--- config.mk ---
export PLATFORM = asap7
export DESIGN_NAME = id_ex_operand_stage
export DESIGN_NICKNAME = d
export VERILOG_FILES = /design/src/rtl/alu_op_pkg.sv /design/src/rtl/pipe_pkg.sv /design/src/rtl/operand_fwd_mux.sv /design/src/rtl/id_ex_operand_stage.sv
export SDC_FILE = /design/constraint.sdc
export NUM_CORES = 1
export LEC_CHECK = 0
export ABC_AREA = 0
export ABC_CLOCK_PERIOD_IN_PS = 320
export BUFFER_PORTS_ARGS = -buffer_cell BUFx2_ASAP7_75t_R
export CAP_MARGIN = 25
export CELL_PAD_IN_SITES_DETAIL_PLACEMENT = 1
export CELL_PAD_IN_SITES_GLOBAL_PLACEMENT = 2
export CORE_UTILIZATION = 31
export CORNER = BC
export CTS_CLUSTER_SIZE = 24
export DETAILED_ROUTE_END_ITERATION = 8
export GPL_ROUTABILITY_DRIVEN = 0
export PLACE_DENSITY = 0.9
export SYNTH_ARGS = -nofsm -noshare
export SYNTH_HDL_FRONTEND = slang
export SYNTH_SLANG_ARGS = --single-unit
--- constraint.sdc ---
# times in ps, capacitances in fF
create_clock -name clk -period 320 [get_ports clk]
set_clock_uncertainty 10 [all_clocks]
set_input_delay 64 -clock clk [delete_from_list [all_inputs] [get_ports clk]]
set_output_delay 64 -clock clk [all_outputs]
set_load 2 [all_outputs]
--- src/rtl/alu_op_pkg.sv ---
// ALU operation encoding shared by decode, the ID/EX stage and the ALU.
// ALU_NOP is the all-zero code so that a cleared register reads as a bubble.
package alu_op_pkg;

    localparam int unsigned AluOpW = 5;

    typedef logic [AluOpW-1:0] alu_op_t;

    localparam alu_op_t ALU_NOP  = 5'd0;
    localparam alu_op_t ALU_ADD  = 5'd1;
    localparam alu_op_t ALU_SUB  = 5'd2;
    localparam alu_op_t ALU_AND  = 5'd3;
    localparam alu_op_t ALU_OR   = 5'd4;
    localparam alu_op_t ALU_XOR  = 5'd5;
    localparam alu_op_t ALU_SLL  = 5'd6;
    localparam alu_op_t ALU_SRL  = 5'd7;
    localparam alu_op_t ALU_SRA  = 5'd8;
    localparam alu_op_t ALU_SLT  = 5'd9;
    localparam alu_op_t ALU_SLTU = 5'd10;
    localparam alu_op_t ALU_LUI  = 5'd11;

endpackage

--- src/rtl/pipe_pkg.sv ---
// Pipeline-wide types: the forwarding-source selector reported by the
// operand forwarding muxes.
package pipe_pkg;

    typedef enum logic [1:0] {
        FWD_RF  = 2'd0,
        FWD_EX  = 2'd1,
        FWD_MEM = 2'd2,
        FWD_WB  = 2'd3
    } fwd_sel_t;

endpackage

--- src/rtl/operand_fwd_mux.sv ---
// Combinational operand forwarding mux.
// Picks the freshest value of source register rs_i with priority
// EX > MEM > WB > register file. Register x0 always reads as zero.
// Ports:
//   rs_i                       source register index
//   rf_data_i                  register-file value of rs_i
//   ex_we_i/ex_rd_i/ex_data_i  result of the instruction currently in EX
//   mem_we_i/mem_rd_i/mem_data_i  writeback candidate in MEM
//   wb_we_i/wb_rd_i/wb_data_i  writeback value in WB
//   data_o                     selected operand
//   sel_o                      which source was selected
module operand_fwd_mux
    import pipe_pkg::*;
#(
    parameter int unsigned N     = 32,
    parameter int unsigned RADDR = 5
) (
    input  logic [RADDR-1:0] rs_i,
    input  logic [N-1:0]     rf_data_i,
    input  logic             ex_we_i,
    input  logic [RADDR-1:0] ex_rd_i,
    input  logic [N-1:0]     ex_data_i,
    input  logic             mem_we_i,
    input  logic [RADDR-1:0] mem_rd_i,
    input  logic [N-1:0]     mem_data_i,
    input  logic             wb_we_i,
    input  logic [RADDR-1:0] wb_rd_i,
    input  logic [N-1:0]     wb_data_i,
    output logic [N-1:0]     data_o,
    output fwd_sel_t         sel_o
);

    always_comb begin
        sel_o  = FWD_RF;
        data_o = rf_data_i;
        if (rs_i == '0) begin
            // x0 is hard-wired: ignore any source that claims to write it
            sel_o  = FWD_RF;
            data_o = '0;
        end else if (ex_we_i && (ex_rd_i == rs_i)) begin
            sel_o  = FWD_EX;
            data_o = ex_data_i;
        end else if (mem_we_i && (mem_rd_i == rs_i)) begin
            sel_o  = FWD_MEM;
            data_o = mem_data_i;
        end else if (wb_we_i && (wb_rd_i == rs_i)) begin
            sel_o  = FWD_WB;
            data_o = wb_data_i;
        end
    end

endmodule

--- src/rtl/id_ex_operand_stage.sv ---
// ID/EX pipeline register feeding the execute ALU.
// Captures a decoded instruction with both operands already resolved by
// forwarding from EX, MEM and WB, inserts a bubble on load-use hazards, and
// supports flush and downstream back-pressure.
// Ports:
//   clk, rst_n                 clock, asynchronous active-low reset
//   in_valid/in_ready          decode handshake
//   rs1_addr/rs2_addr/rd_addr  register indices of the offered instruction
//   rs1_rdata/rs2_rdata/imm    register-file values and immediate
//   use_imm                    operand 2 comes from imm
//   alu_op_in, reg_write_in, mem_read_in  decoded control
//   ex_result                  ALU result of the held instruction
//   mem_rd/mem_we/mem_data     MEM-stage writeback candidate
//   wb_rd/wb_we/wb_data        WB-stage writeback value
//   flush                      kill held and offered instructions
//   out_ready/out_valid        downstream handshake
//   data_1/data_2/alu_op       registered ALU inputs
//   rd_out/reg_write_out/mem_read_out  registered control
module id_ex_operand_stage
    import alu_op_pkg::*;
    import pipe_pkg::*;
#(
    parameter int unsigned N     = 32,
    parameter int unsigned RADDR = 5
) (
    input  logic             clk,
    input  logic             rst_n,
    input  logic             in_valid,
    output logic             in_ready,
    input  logic [RADDR-1:0] rs1_addr,
    input  logic [RADDR-1:0] rs2_addr,
    input  logic [RADDR-1:0] rd_addr,
    input  logic [N-1:0]     rs1_rdata,
    input  logic [N-1:0]     rs2_rdata,
    input  logic [N-1:0]     imm,
    input  logic             use_imm,
    input  logic [4:0]       alu_op_in,
    input  logic             reg_write_in,
    input  logic             mem_read_in,
    input  logic [N-1:0]     ex_result,
    input  logic [RADDR-1:0] mem_rd,
    input  logic             mem_we,
    input  logic [N-1:0]     mem_data,
    input  logic [RADDR-1:0] wb_rd,
    input  logic             wb_we,
    input  logic [N-1:0]     wb_data,
    input  logic             flush,
    input  logic             out_ready,
    output logic             out_valid,
    output logic [N-1:0]     data_1,
    output logic [N-1:0]     data_2,
    output logic [4:0]       alu_op,
    output logic [RADDR-1:0] rd_out,
    output logic             reg_write_out,
    output logic             mem_read_out
);

    logic             out_valid_q, out_valid_d;
    logic [N-1:0]     data_1_q, data_1_d;
    logic [N-1:0]     data_2_q, data_2_d;
    logic [4:0]       alu_op_q, alu_op_d;
    logic [RADDR-1:0] rd_q, rd_d;
    logic             reg_write_q, reg_write_d;
    logic             mem_read_q, mem_read_d;

    logic             load_use;
    logic             hold;
    logic             accept;
    logic             ex_fwd_we;
    logic [N-1:0]     fwd1_data, fwd2_data;
    fwd_sel_t         fwd1_sel, fwd2_sel;

    // A load's data is not available in EX; only non-load writers forward from here.
    assign ex_fwd_we = out_valid_q && reg_write_q && !mem_read_q;

    // Operand 2 only conflicts with a load when it is actually read from rs2.
    assign load_use = out_valid_q && mem_read_q && reg_write_q && (rd_q != '0) &&
                      ((rd_q == rs1_addr) || (!use_imm && (rd_q == rs2_addr)));

    assign hold     = out_valid_q && !out_ready;
    assign in_ready = (!out_valid_q || out_ready) && !load_use && !flush;
    assign accept   = in_valid && in_ready;

    operand_fwd_mux #(
        .N     (N),
        .RADDR (RADDR)
    ) u_fwd_rs1 (
        .rs_i       (rs1_addr),
        .rf_data_i  (rs1_rdata),
        .ex_we_i    (ex_fwd_we),
        .ex_rd_i    (rd_q),
        .ex_data_i  (ex_result),
        .mem_we_i   (mem_we),
        .mem_rd_i   (mem_rd),
        .mem_data_i (mem_data),
        .wb_we_i    (wb_we),
        .wb_rd_i    (wb_rd),
        .wb_data_i  (wb_data),
        .data_o     (fwd1_data),
        .sel_o      (fwd1_sel)
    );

    operand_fwd_mux #(
        .N     (N),
        .RADDR (RADDR)
    ) u_fwd_rs2 (
        .rs_i       (rs2_addr),
        .rf_data_i  (rs2_rdata),
        .ex_we_i    (ex_fwd_we),
        .ex_rd_i    (rd_q),
        .ex_data_i  (ex_result),
        .mem_we_i   (mem_we),
        .mem_rd_i   (mem_rd),
        .mem_data_i (mem_data),
        .wb_we_i    (wb_we),
        .wb_rd_i    (wb_rd),
        .wb_data_i  (wb_data),
        .data_o     (fwd2_data),
        .sel_o      (fwd2_sel)
    );

    always_comb begin
        out_valid_d = out_valid_q;
        data_1_d    = data_1_q;
        data_2_d    = data_2_q;
        alu_op_d    = alu_op_q;
        rd_d        = rd_q;
        reg_write_d = reg_write_q;
        mem_read_d  = mem_read_q;

        if (flush) begin
            out_valid_d = 1'b0;
            alu_op_d    = ALU_NOP;
            rd_d        = '0;
            reg_write_d = 1'b0;
            mem_read_d  = 1'b0;
        end else if (hold) begin
            // keep everything
        end else if (accept) begin
            out_valid_d = 1'b1;
            data_1_d    = fwd1_data;
            data_2_d    = use_imm ? imm : fwd2_data;
            alu_op_d    = alu_op_in;
            rd_d        = rd_addr;
            reg_write_d = reg_write_in;
            mem_read_d  = mem_read_in;
        end else begin
            // Bubble (idle decode or load-use stall); data regs keep stale values.
            out_valid_d = 1'b0;
            alu_op_d    = ALU_NOP;
            rd_d        = '0;
            reg_write_d = 1'b0;
            mem_read_d  = 1'b0;
        end
    end

    always_ff @(posedge clk or negedge rst_n) begin
        if (!rst_n) begin
            out_valid_q <= 1'b0;
            data_1_q    <= '0;
            data_2_q    <= '0;
            alu_op_q    <= ALU_NOP;
            rd_q        <= '0;
            reg_write_q <= 1'b0;
            mem_read_q  <= 1'b0;
        end else begin
            out_valid_q <= out_valid_d;
            data_1_q    <= data_1_d;
            data_2_q    <= data_2_d;
            alu_op_q    <= alu_op_d;
            rd_q        <= rd_d;
            reg_write_q <= reg_write_d;
            mem_read_q  <= mem_read_d;
        end
    end

    assign out_valid     = out_valid_q;
    assign data_1        = data_1_q;
    assign data_2        = data_2_q;
    assign alu_op        = alu_op_q;
    assign rd_out        = rd_q;
    assign reg_write_out = reg_write_q;
    assign mem_read_out  = mem_read_q;

    // x0 never takes a forwarded value.
    a_rs1_zero_rf : assert property (@(posedge clk) disable iff (!rst_n)
        (rs1_addr == '0) |-> (fwd1_sel == FWD_RF));
    a_rs2_zero_rf : assert property (@(posedge clk) disable iff (!rst_n)
        (rs2_addr == '0) |-> (fwd2_sel == FWD_RF));

endmodule

# Word-level counts from Yosys, hierarchy flattened
# Cells that the tools add are included.
[op_classes]
reduce_logical = 29
eq_ne = 7
n_bitwise = 2
mux = 24
[op_table]
columns = ["op", "count"]
rows = [
  ["$mux W32", 9],
  ["$eq A5 B5 Y1", 6],
  ["$mux W5", 6],
  ["$logic_and A1 B1 Y1", 17],
  ["$logic_not A5 Y1", 2],
  ["$mux W1", 9],
  ["$logic_not A1 Y1", 6],
  ["$reduce_bool A5 Y1", 1],
  ["$reduce_and A3 Y1", 1],
  ["$logic_or A1 B1 Y1", 2],
  ["$ne A2 B2 Y1 const B", 1],
  ["$not A1 Y1", 2],
]
[word_totals]
out_inout_bits = 78
elab_cells = 69
register_bits = 77
inputBits = 232

# Logic depth before layout (Yosys ltp)
# Gate-level depths: netlist of run 1.
[logic_depth]
word_depth = 11
depth_mapped = 9
mapped_depth_nobuf = 6

# Cells and area by module
# A second synthesis of run 1 with hierarchy kept.
[hier_totals]
cells_unflattened = 895
hier_area_um2 = 106.347
[modules_own_cells]
columns = ["module", "area_each_um2", "seq_area_each_um2", "n_inst", "cells_per_inst"]
rows = [
  ["id_ex_operand_stage", 61.907, 29.189, 1, 453],
  ["operand_fwd_mux", 22.220, 0.000, 2, 221],
]

# Worst setup path before layout of run 1
# Ideal clock, no wire load.
[synth_timing]
kind = "input to output"
from = "input rs2_addr[2]"
to = "output in_ready"
setup_slack_ps = 54.0
path_buffers = 2
required_ps = 246.0
path_stages = 6
arrival_ps = 192.0
cell_sequence = "BUFx6f XOR2x1 AND5x1 AOI21x1 OA211x2 BUFx2"
[synth_via]
elab_chain_cells = 7
[synth_lines]
columns = ["item", "line", "text"]
rows = [
  ["start, declared", "id_ex_operand_stage.sv:31", "input logic [RADDR-1:0] rs2_addr,"],
  ["$eq A5 B5 Y1", "id_ex_operand_stage.sv:78", "((rd_q == rs1_addr) || (!use_imm && (rd_q == rs2_addr)));"],
  ["$logic_and A1 B1 Y1", "id_ex_operand_stage.sv:78", ""],
  ["$logic_or A1 B1 Y1", "id_ex_operand_stage.sv:78", ""],
  ["$logic_and A1 B1 Y1", "id_ex_operand_stage.sv:77", "assign load_use = out_valid_q && mem_read_q && reg_write_q && (rd_q != '0) &&"],
  ["$logic_not A1 Y1", "id_ex_operand_stage.sv:81", "assign in_ready = (!out_valid_q || out_ready) && !load_use && !flush;"],
  ["$logic_and A1 B1 Y1 (2 in a row)", "id_ex_operand_stage.sv:81", ""],
  ["end, declared", "id_ex_operand_stage.sv:29", "output logic in_ready,"],
]
# Every way passes these cells.

# Worst setup path after layout of run 1
[layout_timing]
from = "register rd_q[1], in the netlist rd_out[1]"
to = "output in_ready"
[layout_via]
elab_chain_cells = 7
elab_cells_between_ends = 10
classes_between = "eq/ne (2); reduce/logical (8)"
[layout_lines]
columns = ["item", "line", "text"]
rows = [
  ["start, declared", "id_ex_operand_stage.sv:62", "logic [RADDR-1:0] rd_q, rd_d;"],
  ["start signal, assigned", "id_ex_operand_stage.sv:171", "rd_q <= rd_d;"],
  ["$eq A5 B5 Y1", "id_ex_operand_stage.sv:78", ""],
  ["$logic_and A1 B1 Y1", "id_ex_operand_stage.sv:78", ""],
  ["$logic_or A1 B1 Y1", "id_ex_operand_stage.sv:78", ""],
  ["$logic_and A1 B1 Y1 (*)", "id_ex_operand_stage.sv:77", ""],
  ["$logic_not A1 Y1 (*)", "id_ex_operand_stage.sv:81", ""],
  ["$logic_and A1 B1 Y1 (*) (2 in a row)", "id_ex_operand_stage.sv:81", ""],
]
# Mark *: on every way between the ends. The rest lies on a longest branch, timed or not.

==> impl_metrics.toml, run 1 <==
[clock_network]
path_clk_slew_ps = 21
ctsHoldBuffers = 0
root_buffer = "BUFx4"
cts.repair.resized = 0
ctsLongestPathBuffers = 2
clock_tree.htree_level_count = 3
cts_tree = "built"
postCtsSetupBuffers = 0
clk_latency_ps = 50
numCtsBuffers = 9
clock_sinks = 77

[critical_path]
rr_worst_depth = 7
slowest_delay_ps = 58
crit_type = "reg -> out"
reg2reg_slack_ps = 50
worst_setup_path_start_kind = "flop"
slowest_stage = "DFFASRHQNx1"
cp_cell_sequence = "XOR2x2, AND5x1, AOI21x1, OA211x2, BUFx2"
r2r-start = "rd_out[1]"
crit_family = "flip-flops"
reg2reg_to = "data_2[8]"
required_ps = 246
cp-end-kind = "output port"
path_max_fanout = 5
crit_arrival_ps = 235
path_buf_inv = 1

[floorplan]
ios = 310
die_x_um = 19.8
row_count = 65
start_util_pct = 31.5
coreArea_um2 = 312
die_h_um = 19.8
die-area_um2 = 392

[route]
dr_wl_m4_um = 479
wl_m3_um = 1680
dr.pass1.iters = 4
drt_wl_total_um = 3870
ant_nets = 0
num_vias = 9738
drt_iter0_drc = 180
drc = 0
wl_m2_um = 1400
via_per_inst = 8.14
routedWlPerCell_um = 3.23

[synth]
synth_cell_types = 38
synth_area_um2 = 98.2
synth-seq-cells = 77
ys.flop_type = "DFFASRHQNx1"
syn-mean-instance-area_um2 = 0.139
postSynthCellCount = 709
async_flop_share_pct = 100
seq_area_frac_synth_pct = 29.7
yosys_warnings = 1

[pwr]
total_power_mw = 1.18
p_leak_nw = 63.0
ir_drop_mv = 2.40
power_density_nw_per_um2 = 9310

[sta]
hold_slack_ps = 12.5
max_freq_ghz = 3.24
final_hold_viol_count = 0
setup_tns_ps = 0
slew_headroom_pct = 54.3
layout_min_cycle_time_ps = 309
tightest_slew_ps = 146
slew_violations = 0
rsz0062_at_grt = "false"
period_share_pct = 96.5
finalSetupViolations = 0
setup_slack_ps = 11.2

[layout]
fin_util_pct = 40.8
final_common_cell = "BUFx2"
finalNetCount = 1294
drive_gt1_share_pct = 50.3
layout.cells.non_filler = 1197
design_area_um2 = 127
final_cell_mix = "BUFx2, INVx1, OA21x2"
syn_to_final_growth_pct = 29.5
diodes = 0

[job]
maxCapViolCount = 0

[global_routing]
grt_pass1_vias = 9095
grt_max_degree = 55
grtUsageTotal_pct = 11.7
grt-ovfl-total = 0
grt_pass1_wl_um = 5440

[place]
pre_cts_slack_ps = 35.0
dpl-instance-area_um2 = 125
portBuffers = 309
place_inst = 1181
dp_hpwl_um = 2950

[outcome]
status = "finished clean"

[min_path]
hold_class = "in -> async"
==> how the worst max path moves through the flow <==
stage	from	to	slack (ps)	cells past startpoint
after floorplan	rs2_addr[2]	in_ready	54	6
after global routing	rd_out[1]	in_ready	2	5
final	rd_out[1]	in_ready	11	5
after detailed placement	rs2_addr[0]	data_2[8]	35	8
after CTS	rd_out[1]	in_ready	8	5
after global placement	rs2_addr[0]	data_2[8]	38	8
==> logic make-up (layout without fill, tap and decap cells) <==
family	after synthesis	in the layout	synth area share, %
AO/OA/AOI/OAI	316	316	43.9
buffers and inverters	158	440	9.77
AND/OR/NAND/NOR	134	134	12.8
flip-flops	77	77	29.7
XOR/XNOR	23	23	3.79
other	1	77	0.0445
==> area by class of cell <==
| class | instances | area [µm²] |
|---|---|---|
| Tie cell | 77 | 3.37 |
| Inverter | 85 | 3.72 |
| Multi-Input combinational cell | 473 | 59.4 |
| Clock buffer | 13 | 1.74 |
| Sequential cell | 77 | 29.2 |
| Tap cell | 130 | 3.79 |
| Fill cell | 1998 | 185 |
| Timing Repair Buffer | 339 | 25.7 |
| Clock inverter | 3 | 0.292 |
==> where the power goes <==
group | switching, mW | internal (mW) | leakage [nW] | total [mW]
clock network | 0.144 | 0.144 | 1.67 | 0.288
registers | 0.0331 | 0.362 | 8.80 | 0.395
logic | 0.254 | 0.246 | 52.6 | 0.500
total | 0.432 | 0.752 | 63.0 | 1.18
==> metal layers <==
metal / track usage, % / vias up / share of wire (%)
M7: 0 / - / 0
M6: 0 / 2 / 0
M5: 5.70 / 4 / 7.7
M4: 4.28 / 231 / 12
M3: 21.5 / 850 / 44
M2: 26.0 / 5311 / 36
M1: - / 3340 / -
==> Yosys cell counts, types with 2 or more instances <==
library cell / instances / area (µm²)
AO221x2: 10 / 1.60
BUFx2: 57 / 4.16
OA31x2: 32 / 7.00
DFFASRHQNx1: 77 / 29.2
AND2x2: 7 / 0.612
OR4x1: 3 / 0.306
NOR2x1: 2 / 0.175
AND4x1: 16 / 1.63
XOR2x1: 2 / 0.350
OAI22x1: 32 / 4.67
OA211x2: 3 / 0.350
AND5x1: 3 / 0.350
BUFx6f: 4 / 0.583
OR2x2: 5 / 0.437
BUFx4f: 3 / 0.350
AOI22x1: 33 / 4.81
XOR2x2: 11 / 1.76
OR3x1: 17 / 1.49
AO22x1: 16 / 2.10
AO32x1: 12 / 1.40
NAND2x2: 2 / 0.292
BUFx3: 9 / 0.787
AOI21x1: 3 / 0.350
INVx1: 85 / 3.72
OAI21x1: 2 / 0.233
AO221x1: 56 / 8.16
NAND3x1: 2 / 0.321
NAND2x1: 6 / 0.525
AO21x1: 17 / 1.49
OA22x2: 17 / 2.48
OA21x2: 83 / 8.47
XNOR2x2: 10 / 1.60
AND3x1: 67 / 5.86
==> registers in the layout, summed over array words and instances, names as in the netlist <==
name	flops
reg_write_out	1
alu_op	5
out_valid	1
data_1	32
data_2	32
mem_read_out	1
rd_out	5
Note: power is estimated with default switching activity, not from simulation.
==> run 2, diff against run 1 <==
--- a/config.mk
+++ b/config.mk
@@ -6,17 +6,17 @@
 export NUM_CORES = 1
 export LEC_CHECK = 0
 export ABC_AREA = 0
-export ABC_CLOCK_PERIOD_IN_PS = 320
+export ABC_CLOCK_PERIOD_IN_PS = 270
 export BUFFER_PORTS_ARGS = -buffer_cell BUFx2_ASAP7_75t_R
 export CAP_MARGIN = 25
 export CELL_PAD_IN_SITES_DETAIL_PLACEMENT = 1
 export CELL_PAD_IN_SITES_GLOBAL_PLACEMENT = 2
-export CORE_UTILIZATION = 31
+export CORE_UTILIZATION = 28
 export CORNER = BC
 export CTS_CLUSTER_SIZE = 24
 export DETAILED_ROUTE_END_ITERATION = 8
 export GPL_ROUTABILITY_DRIVEN = 0
-export PLACE_DENSITY = 0.9
+export PLACE_DENSITY = 0.87
 export SYNTH_ARGS = -nofsm -noshare
 export SYNTH_HDL_FRONTEND = slang
 export SYNTH_SLANG_ARGS = --single-unit
==> constraint.sdc (replaced) <==
# times in ps, capacitances in fF
create_clock -name clk -period 270 [get_ports clk]
set_clock_uncertainty 10 [all_clocks]
set_input_delay 54 -clock clk [delete_from_list [all_inputs] [get_ports clk]]
set_output_delay 54 -clock clk [all_outputs]
set_load 1 [all_outputs]
==> run 2 against run 1 <==
- the flow now finishes with violations (setup timing)
- sequential cell count unchanged
- register-to-register slack worse by 43 ps
- routed wire length up 3.1%
- clock power decreased by 5%
- via count fell by 0.56%
- core utilization down 3.1 points
- cell count increased by 3.6%
- count of clock-buffer cells in the layout shrank 3
- critical path depth grew 1
- combinational power grew 18%
- largest cell class unchanged
==> impl_metrics.toml, run 2 (synthesis gave the netlist of run 1 again) <==
[outcome]
status = "finished with violations"
failed_checks = "setup timing"

[clock_network]
ctsLongestPathBuffers = 2
clock_sinks = 77
cts_tree = "built"
path_clk_slew_ps = 20
clk_latency_ps = 50
clock_tree.htree_level_count = 3
numCtsBuffers = 9
root_buffer = "BUFx4"

[critical_path]
cp_cell_sequence = "BUFx3, AOI22x1, AND5x2, AOI21x1, OA211x2, BUFx3"
slowest_delay_ps = 53
path_max_fanout = 4
r2r-start = "rd_out[3]"
crit_family = "flip-flops"
required_ps = 206
slowest_stage = "DFFASRHQNx1"
rr_worst_depth = 10
crit_type = "reg -> out"
reg2reg_slack_ps = 7
cp-end-kind = "output port"
worst_setup_path_start_kind = "flop"
reg2reg_to = "data_1[16]"
path_buf_inv = 2
cp_common_cell = "BUFx3"
crit_arrival_ps = 216

[layout]
final_common_cell = "BUFx2"
multi_input_area_um2 = 59.8
fin_util_pct = 37.7
finalNetCount = 1329
filler_cell_count = 2184
final_cell_mix = "BUFx2, INVx1, OA21x2"
drive_gt1_share_pct = 52.1
layout.cells.non_filler = 1240
diodes = 0
syn_to_final_growth_pct = 33.8
regArea_um2 = 29.2

[route]
wl_m3_um = 1810
ant_nets = 0
num_vias = 9683
top_layer = "M6"
wl_m2_um = 1460
drt_wl_total_um = 3990
routedWlPerCell_um = 3.22
via_per_inst = 7.81
dr_wl_m4_um = 448
dr.pass1.iters = 4
drc = 0
drt_iter0_drc = 231

[min_path]
min_from = "alu_op_in[2]"
holdPathEnd = "alu_op[2]"
whs_path_depth = 2
hold_class = "in -> reg"

[global_routing]
grt-ovfl-total = 0
grtUsageTotal_pct = 10.8
grt_max_degree = 33
grt_pass1_vias = 9196
grt_pass1_wl_um = 5600

[floorplan]
start_util_pct = 28.2
ios = 310
die_x_um = 20.7
row_count = 69
die_h_um = 20.7
die-area_um2 = 430
coreArea_um2 = 348

[sta]
setup_slack_ps = -10.3
rsz0062_at_grt = "true"
slew_headroom_pct = 66.5
finalSetupViolations = 1
slew_violations = 0
period_share_pct = 104
setup_tns_ps = -10.3
final_hold_viol_count = 0
hold_slack_ps = 6.16
max_freq_ghz = 3.57
tightest_slew_ps = 107
layout_min_cycle_time_ps = 280

[place]
pre_cts_slack_ps = 5.52
portBuffers = 309
place_inst = 1210
dp_hpwl_um = 3140

[job]
maxCapViolCount = 0

[pwr]
ir_drop_mv = 2.68
power_density_nw_per_um2 = 10200
p_leak_nw = 67.6
-- run 2: cell count changes in the layout (fill, tap and decap cells not counted), sizes merged --
cell	before	now
INV	88	90
BUF	352	384
CKINVDC	0	1
-- run 2: layout make-up --
cell class                 instances  area share [%]
tap                              138            3.06
clock inverter                     6           0.577
clock buffer                      10           0.755
sequential                        77            22.2
inverter                          85            2.83
timing repair buffer             374            22.5
tie                               77            2.56
multi-input combinational        473            45.5
-- run 2: worst max path at each step --
| stage | start | endpoint | slack, ps | cells after the start |
|---|---|---|---|---|
| after floorplan | rs2_addr[2] | data_2[0] | 24 | 9 |
| after global placement | rs2_addr[0] | data_1[12] | 8 | 9 |
| after detailed placement | rs2_addr[0] | data_1[13] | 6 | 9 |
| after CTS | rd_out[4] | in_ready | -13 | 5 |
| after global routing | rd_out[0] | in_ready | -20 | 5 |
| final | rd_out[3] | in_ready | -10 | 6 |
-- run 2: where the power goes --
part | switching, mW | internal (mW) | total, mW | leakage [nW]
sequential | 0.0393 | 0.429 | 0.468 | 8.80
clock | 0.176 | 0.0998 | 0.275 | 1.15
combinational | 0.284 | 0.305 | 0.590 | 57.6
-- run 2: timing repair --
item,in CTS,in global routing
setup buffers,12,0
endpoints found under the setup margin,1,49
pin swaps,7,5
cloned,0,1
hold endpoints to repair,11,0
resized for setup,3,9
hold buffers,1,0
-- run 2: layer usage --
layer / vias up / global-route usage [%]
M2: 5273 / 23.7
M6: 0 / 0
M7: - / 0
M4: 227 / 3.78
M5: 4 / 4.66
M3: 770 / 21.0
M1: 3409 / -
-- run 2: stage by stage --
stage / total power [mW] / cell area [µm²]
final: 1.33 / 131
after global routing: 1.38 / 131
after CTS: 1.34 / 131
after detailed placement: 1.06 / 128
after global placement: 1.05 / 128
after floorplan: 0.818 / 102
==> run 3, diff against run 2 <==
--- a/config.mk
+++ b/config.mk
@@ -5,18 +5,18 @@
 export SDC_FILE = /design/constraint.sdc
 export NUM_CORES = 1
 export LEC_CHECK = 0
-export ABC_AREA = 0
+export ABC_AREA = 1
 export ABC_CLOCK_PERIOD_IN_PS = 270
 export BUFFER_PORTS_ARGS = -buffer_cell BUFx2_ASAP7_75t_R
 export CAP_MARGIN = 25
 export CELL_PAD_IN_SITES_DETAIL_PLACEMENT = 1
 export CELL_PAD_IN_SITES_GLOBAL_PLACEMENT = 2
-export CORE_UTILIZATION = 28
+export CORE_UTILIZATION = 30
 export CORNER = BC
 export CTS_CLUSTER_SIZE = 24
 export DETAILED_ROUTE_END_ITERATION = 8
 export GPL_ROUTABILITY_DRIVEN = 0
-export PLACE_DENSITY = 0.87
+export PLACE_DENSITY = 0.89
 export SYNTH_ARGS = -nofsm -noshare
 export SYNTH_HDL_FRONTEND = slang
 export SYNTH_SLANG_ARGS = --single-unit
==> run 3 against run 2 <==
- critical endpoint unchanged
- routed wire length grew 19%
- core utilization up 0.47 points
- the run still ends with setup timing unresolved
- maximum frequency fell by 0.31%
- critical path type unchanged
- die area is 25% higher
- cell area increased by 29%
- highest routed layer is now M5
==> impl_metrics.toml, run 3 <==
[global_routing]
grt-ovfl-total = 0
grt_pass1_vias = 11700
grt_pass1_wl_um = 6940
grt_max_degree = 34
grtUsageTotal_pct = 10.7

[layout]
drive_gt1_share_pct = 34.3
diodes = 0
syn_to_final_growth_pct = 26.5
final_common_cell = "BUFx2"
finalNetCount = 1802
final_cell_mix = "BUFx2, INVx1, AOI21x1"
fin_util_pct = 38.2

[synth]
synthTopCellsByArea = "DFFASRHQNx1, AOI21x1, OAI21x1, INVx1, NAND3x1"
synth_top_area_share_pct = 21.7
synth_area_um2 = 134
async_flop_share_pct = 100
ys.flop_type = "DFFASRHQNx1"
seq_area_frac_synth_pct = 21.7
synth_most_common_cell = "INVx1"
postSynthCellCount = 1157
synth_cell_types = 28
synth-seq-cells = 77
yosys_warnings = 1
synth_top_cells_by_count = "INVx1, AOI21x1, OAI21x1"
yosys.area.top_type = "DFFASRHQNx1"
syn-mean-instance-area_um2 = 0.116

[critical_path]
rr_worst_depth = 10
path_buf_inv = 2
crit_family = "flip-flops"
slowest_stage = "DFFASRHQNx1"
path_max_fanout = 3
worst_setup_path_start_kind = "flop"
cp-end-kind = "output port"
cp.depth = 7
crit_arrival_ps = 217
crit_type = "reg -> out"
cp_common_cell = "BUFx6f"
slowest_delay_ps = 59
cp_cell_sequence = "XNOR2x1, NOR2x1, NAND3x1, OAI21x1, AOI21x1, BUFx6f, BUFx6f"
required_ps = 206

[clock_network]
clock_tree.htree_level_count = 3
clock_sinks = 77
path_clk_slew_ps = 20
numCtsBuffers = 9
clk_latency_ps = 52
root_buffer = "BUFx4"
ctsLongestPathBuffers = 2
cts_tree = "built"

[min_path]
hold_class = "in -> reg"
whs_path_depth = 4

[place]
pre_cts_slack_ps = 7.95
portBuffers = 309
dp_hpwl_um = 3870

[pwr]
p_clk_share_pct = 20.4
switching_share_pct = 43.0
pwr-share-comb_pct = 50.6
switching_power_mw = 0.678
power_density_nw_per_um2 = 9290
pwr-share-seq_pct = 29.0
p_int_mw = 0.900
p_leak_nw = 87.5
ir_drop_mv = 3.54

[outcome]
failed_checks = "setup timing"
status = "finished with violations"

[sta]
slew_violations = 0
tightest_slew_ps = 150
slew_headroom_pct = 53.3
setup_slack_ps = -11.1
layout_min_cycle_time_ps = 281
period_share_pct = 104
rsz0062_at_grt = "true"
max_freq_ghz = 3.56
final_hold_viol_count = 0
finalSetupViolations = 1

[floorplan]
row_count = 78
die-area_um2 = 536
start_util_pct = 30.2
die_x_um = 23.2
ios = 310
coreArea_um2 = 445
die_h_um = 23.2

[route]
wl_m2_um = 1830
drt_iter0_drc = 148
drc = 0
via_per_inst = 6.72
drt_wl_total_um = 4730
num_vias = 11600
dr.pass1.iters = 3
ant_nets = 0
routedWlPerCell_um = 2.73
wl_m3_um = 2280
dr_wl_m4_um = 411

[job]
maxCapViolCount = 0
run 3: cell count changes after synthesis, sizes merged, moves of 66 or more:
cell / change
AOI21: +190
INV: +177
OAI21: +160
OA21: -83
NOR2: +79
NAND3: +71
AND3: -67
AO221: -66
run 3: metrics by stage:
stage	area (µm²)	instances	TNS, ps	hold WS (ps)	total power, mW
finish	170	1731	-11.1	11.5	1.58
global route	170	1731	-27.9	6.49	1.65
CTS	170	1728	-16.1	3.38	1.59
detailed placement	166	1695	0	29.4	1.27
global placement	166	1695	0	29.0	1.26
floorplan	138	1233	0	27.1	0.994
run 3: layout make-up:
class	instances	area, µm²
Clock inverter	4	0.350
Tie cell	77	3.37
Sequential cell	77	29.2
Fill cell	2933	275
Inverter	262	11.6
Timing Repair Buffer	410	32.6
Clock buffer	12	1.46
Tap cell	156	4.55
Multi-Input combinational cell	733	86.8
run 3: final timing paths:
kind                              startpoint             to  slack (ps)
worst max register to register     rd_out[4]     data_1[21]           6
worst max-delay path               rd_out[4]       in_ready         -11
max in group asynchronous              rst_n  reg_write_out         153
worst min register to register     alu_op[1]      alu_op[1]          30
min in group asynchronous              rst_n     data_2[30]          12
worst min-delay path            alu_op_in[4]      alu_op[4]          12
run 3: repair_timing:
item                                    in CTS  in global routing
endpoints found under the setup margin       1                 12
resized for setup                            5                  0
hold endpoints to repair                    12                  4
setup buffers                                5                  2
hold buffers                                12                  1
pin swaps                                    4                 11
cloned                                       0                  0
run 3: per-layer routing:
| layer | global-route usage (%) | up-vias | part of all wire [%] |
|---|---|---|---|
| M7 | 0 | - | 0 |
| M1 | - | 4360 | - |
| M6 | 0 | 0 | 0 |
| M4 | 3.35 | 191 | 8.7 |
| M5 | 3.14 | 0 | 4.3 |
| M3 | 21.7 | 637 | 48 |
| M2 | 24.1 | 6441 | 39 |
run 3: power by group through the flow:
| stage | logic, mW | registers (mW) | clock network, mW |
|---|---|---|---|
| CTS | 0.807 | 0.458 | 0.328 |
| global placement | 0.789 | 0.468 | 0 |
| floorplan | 0.529 | 0.465 | 0 |
| detailed placement | 0.797 | 0.469 | 0 |
| finish | 0.799 | 0.458 | 0.322 |
| global route | 0.843 | 0.461 | 0.343 |
run 3: worst register-to-register path, stage by stage, from the launching register on:
cell         delay [ps]
DFFASRHQNx1          59
XNOR2x1              22
NOR2x1               11
NAND3x1              17
OAI21x1              13
AOI21x1              14
BUFx6f               15
BUFx3                20
NAND3x2              10
BUFx6f               19
OAI21x1              40
run 3: logic make-up (layout without fill, tap and decap cells):
| kind of cell | after synthesis | after routing | synth area share (%) |
|---|---|---|---|
| AND/OR/NAND/NOR | 331 | 331 | 27.9 |
| flip-flops | 77 | 77 | 21.7 |
| XOR/XNOR | 35 | 35 | 4.22 |
| buffers and inverters | 346 | 688 | 14.0 |
| AO/OA/AOI/OAI | 367 | 367 | 32.1 |
| other | 1 | 77 | 0.0326 |
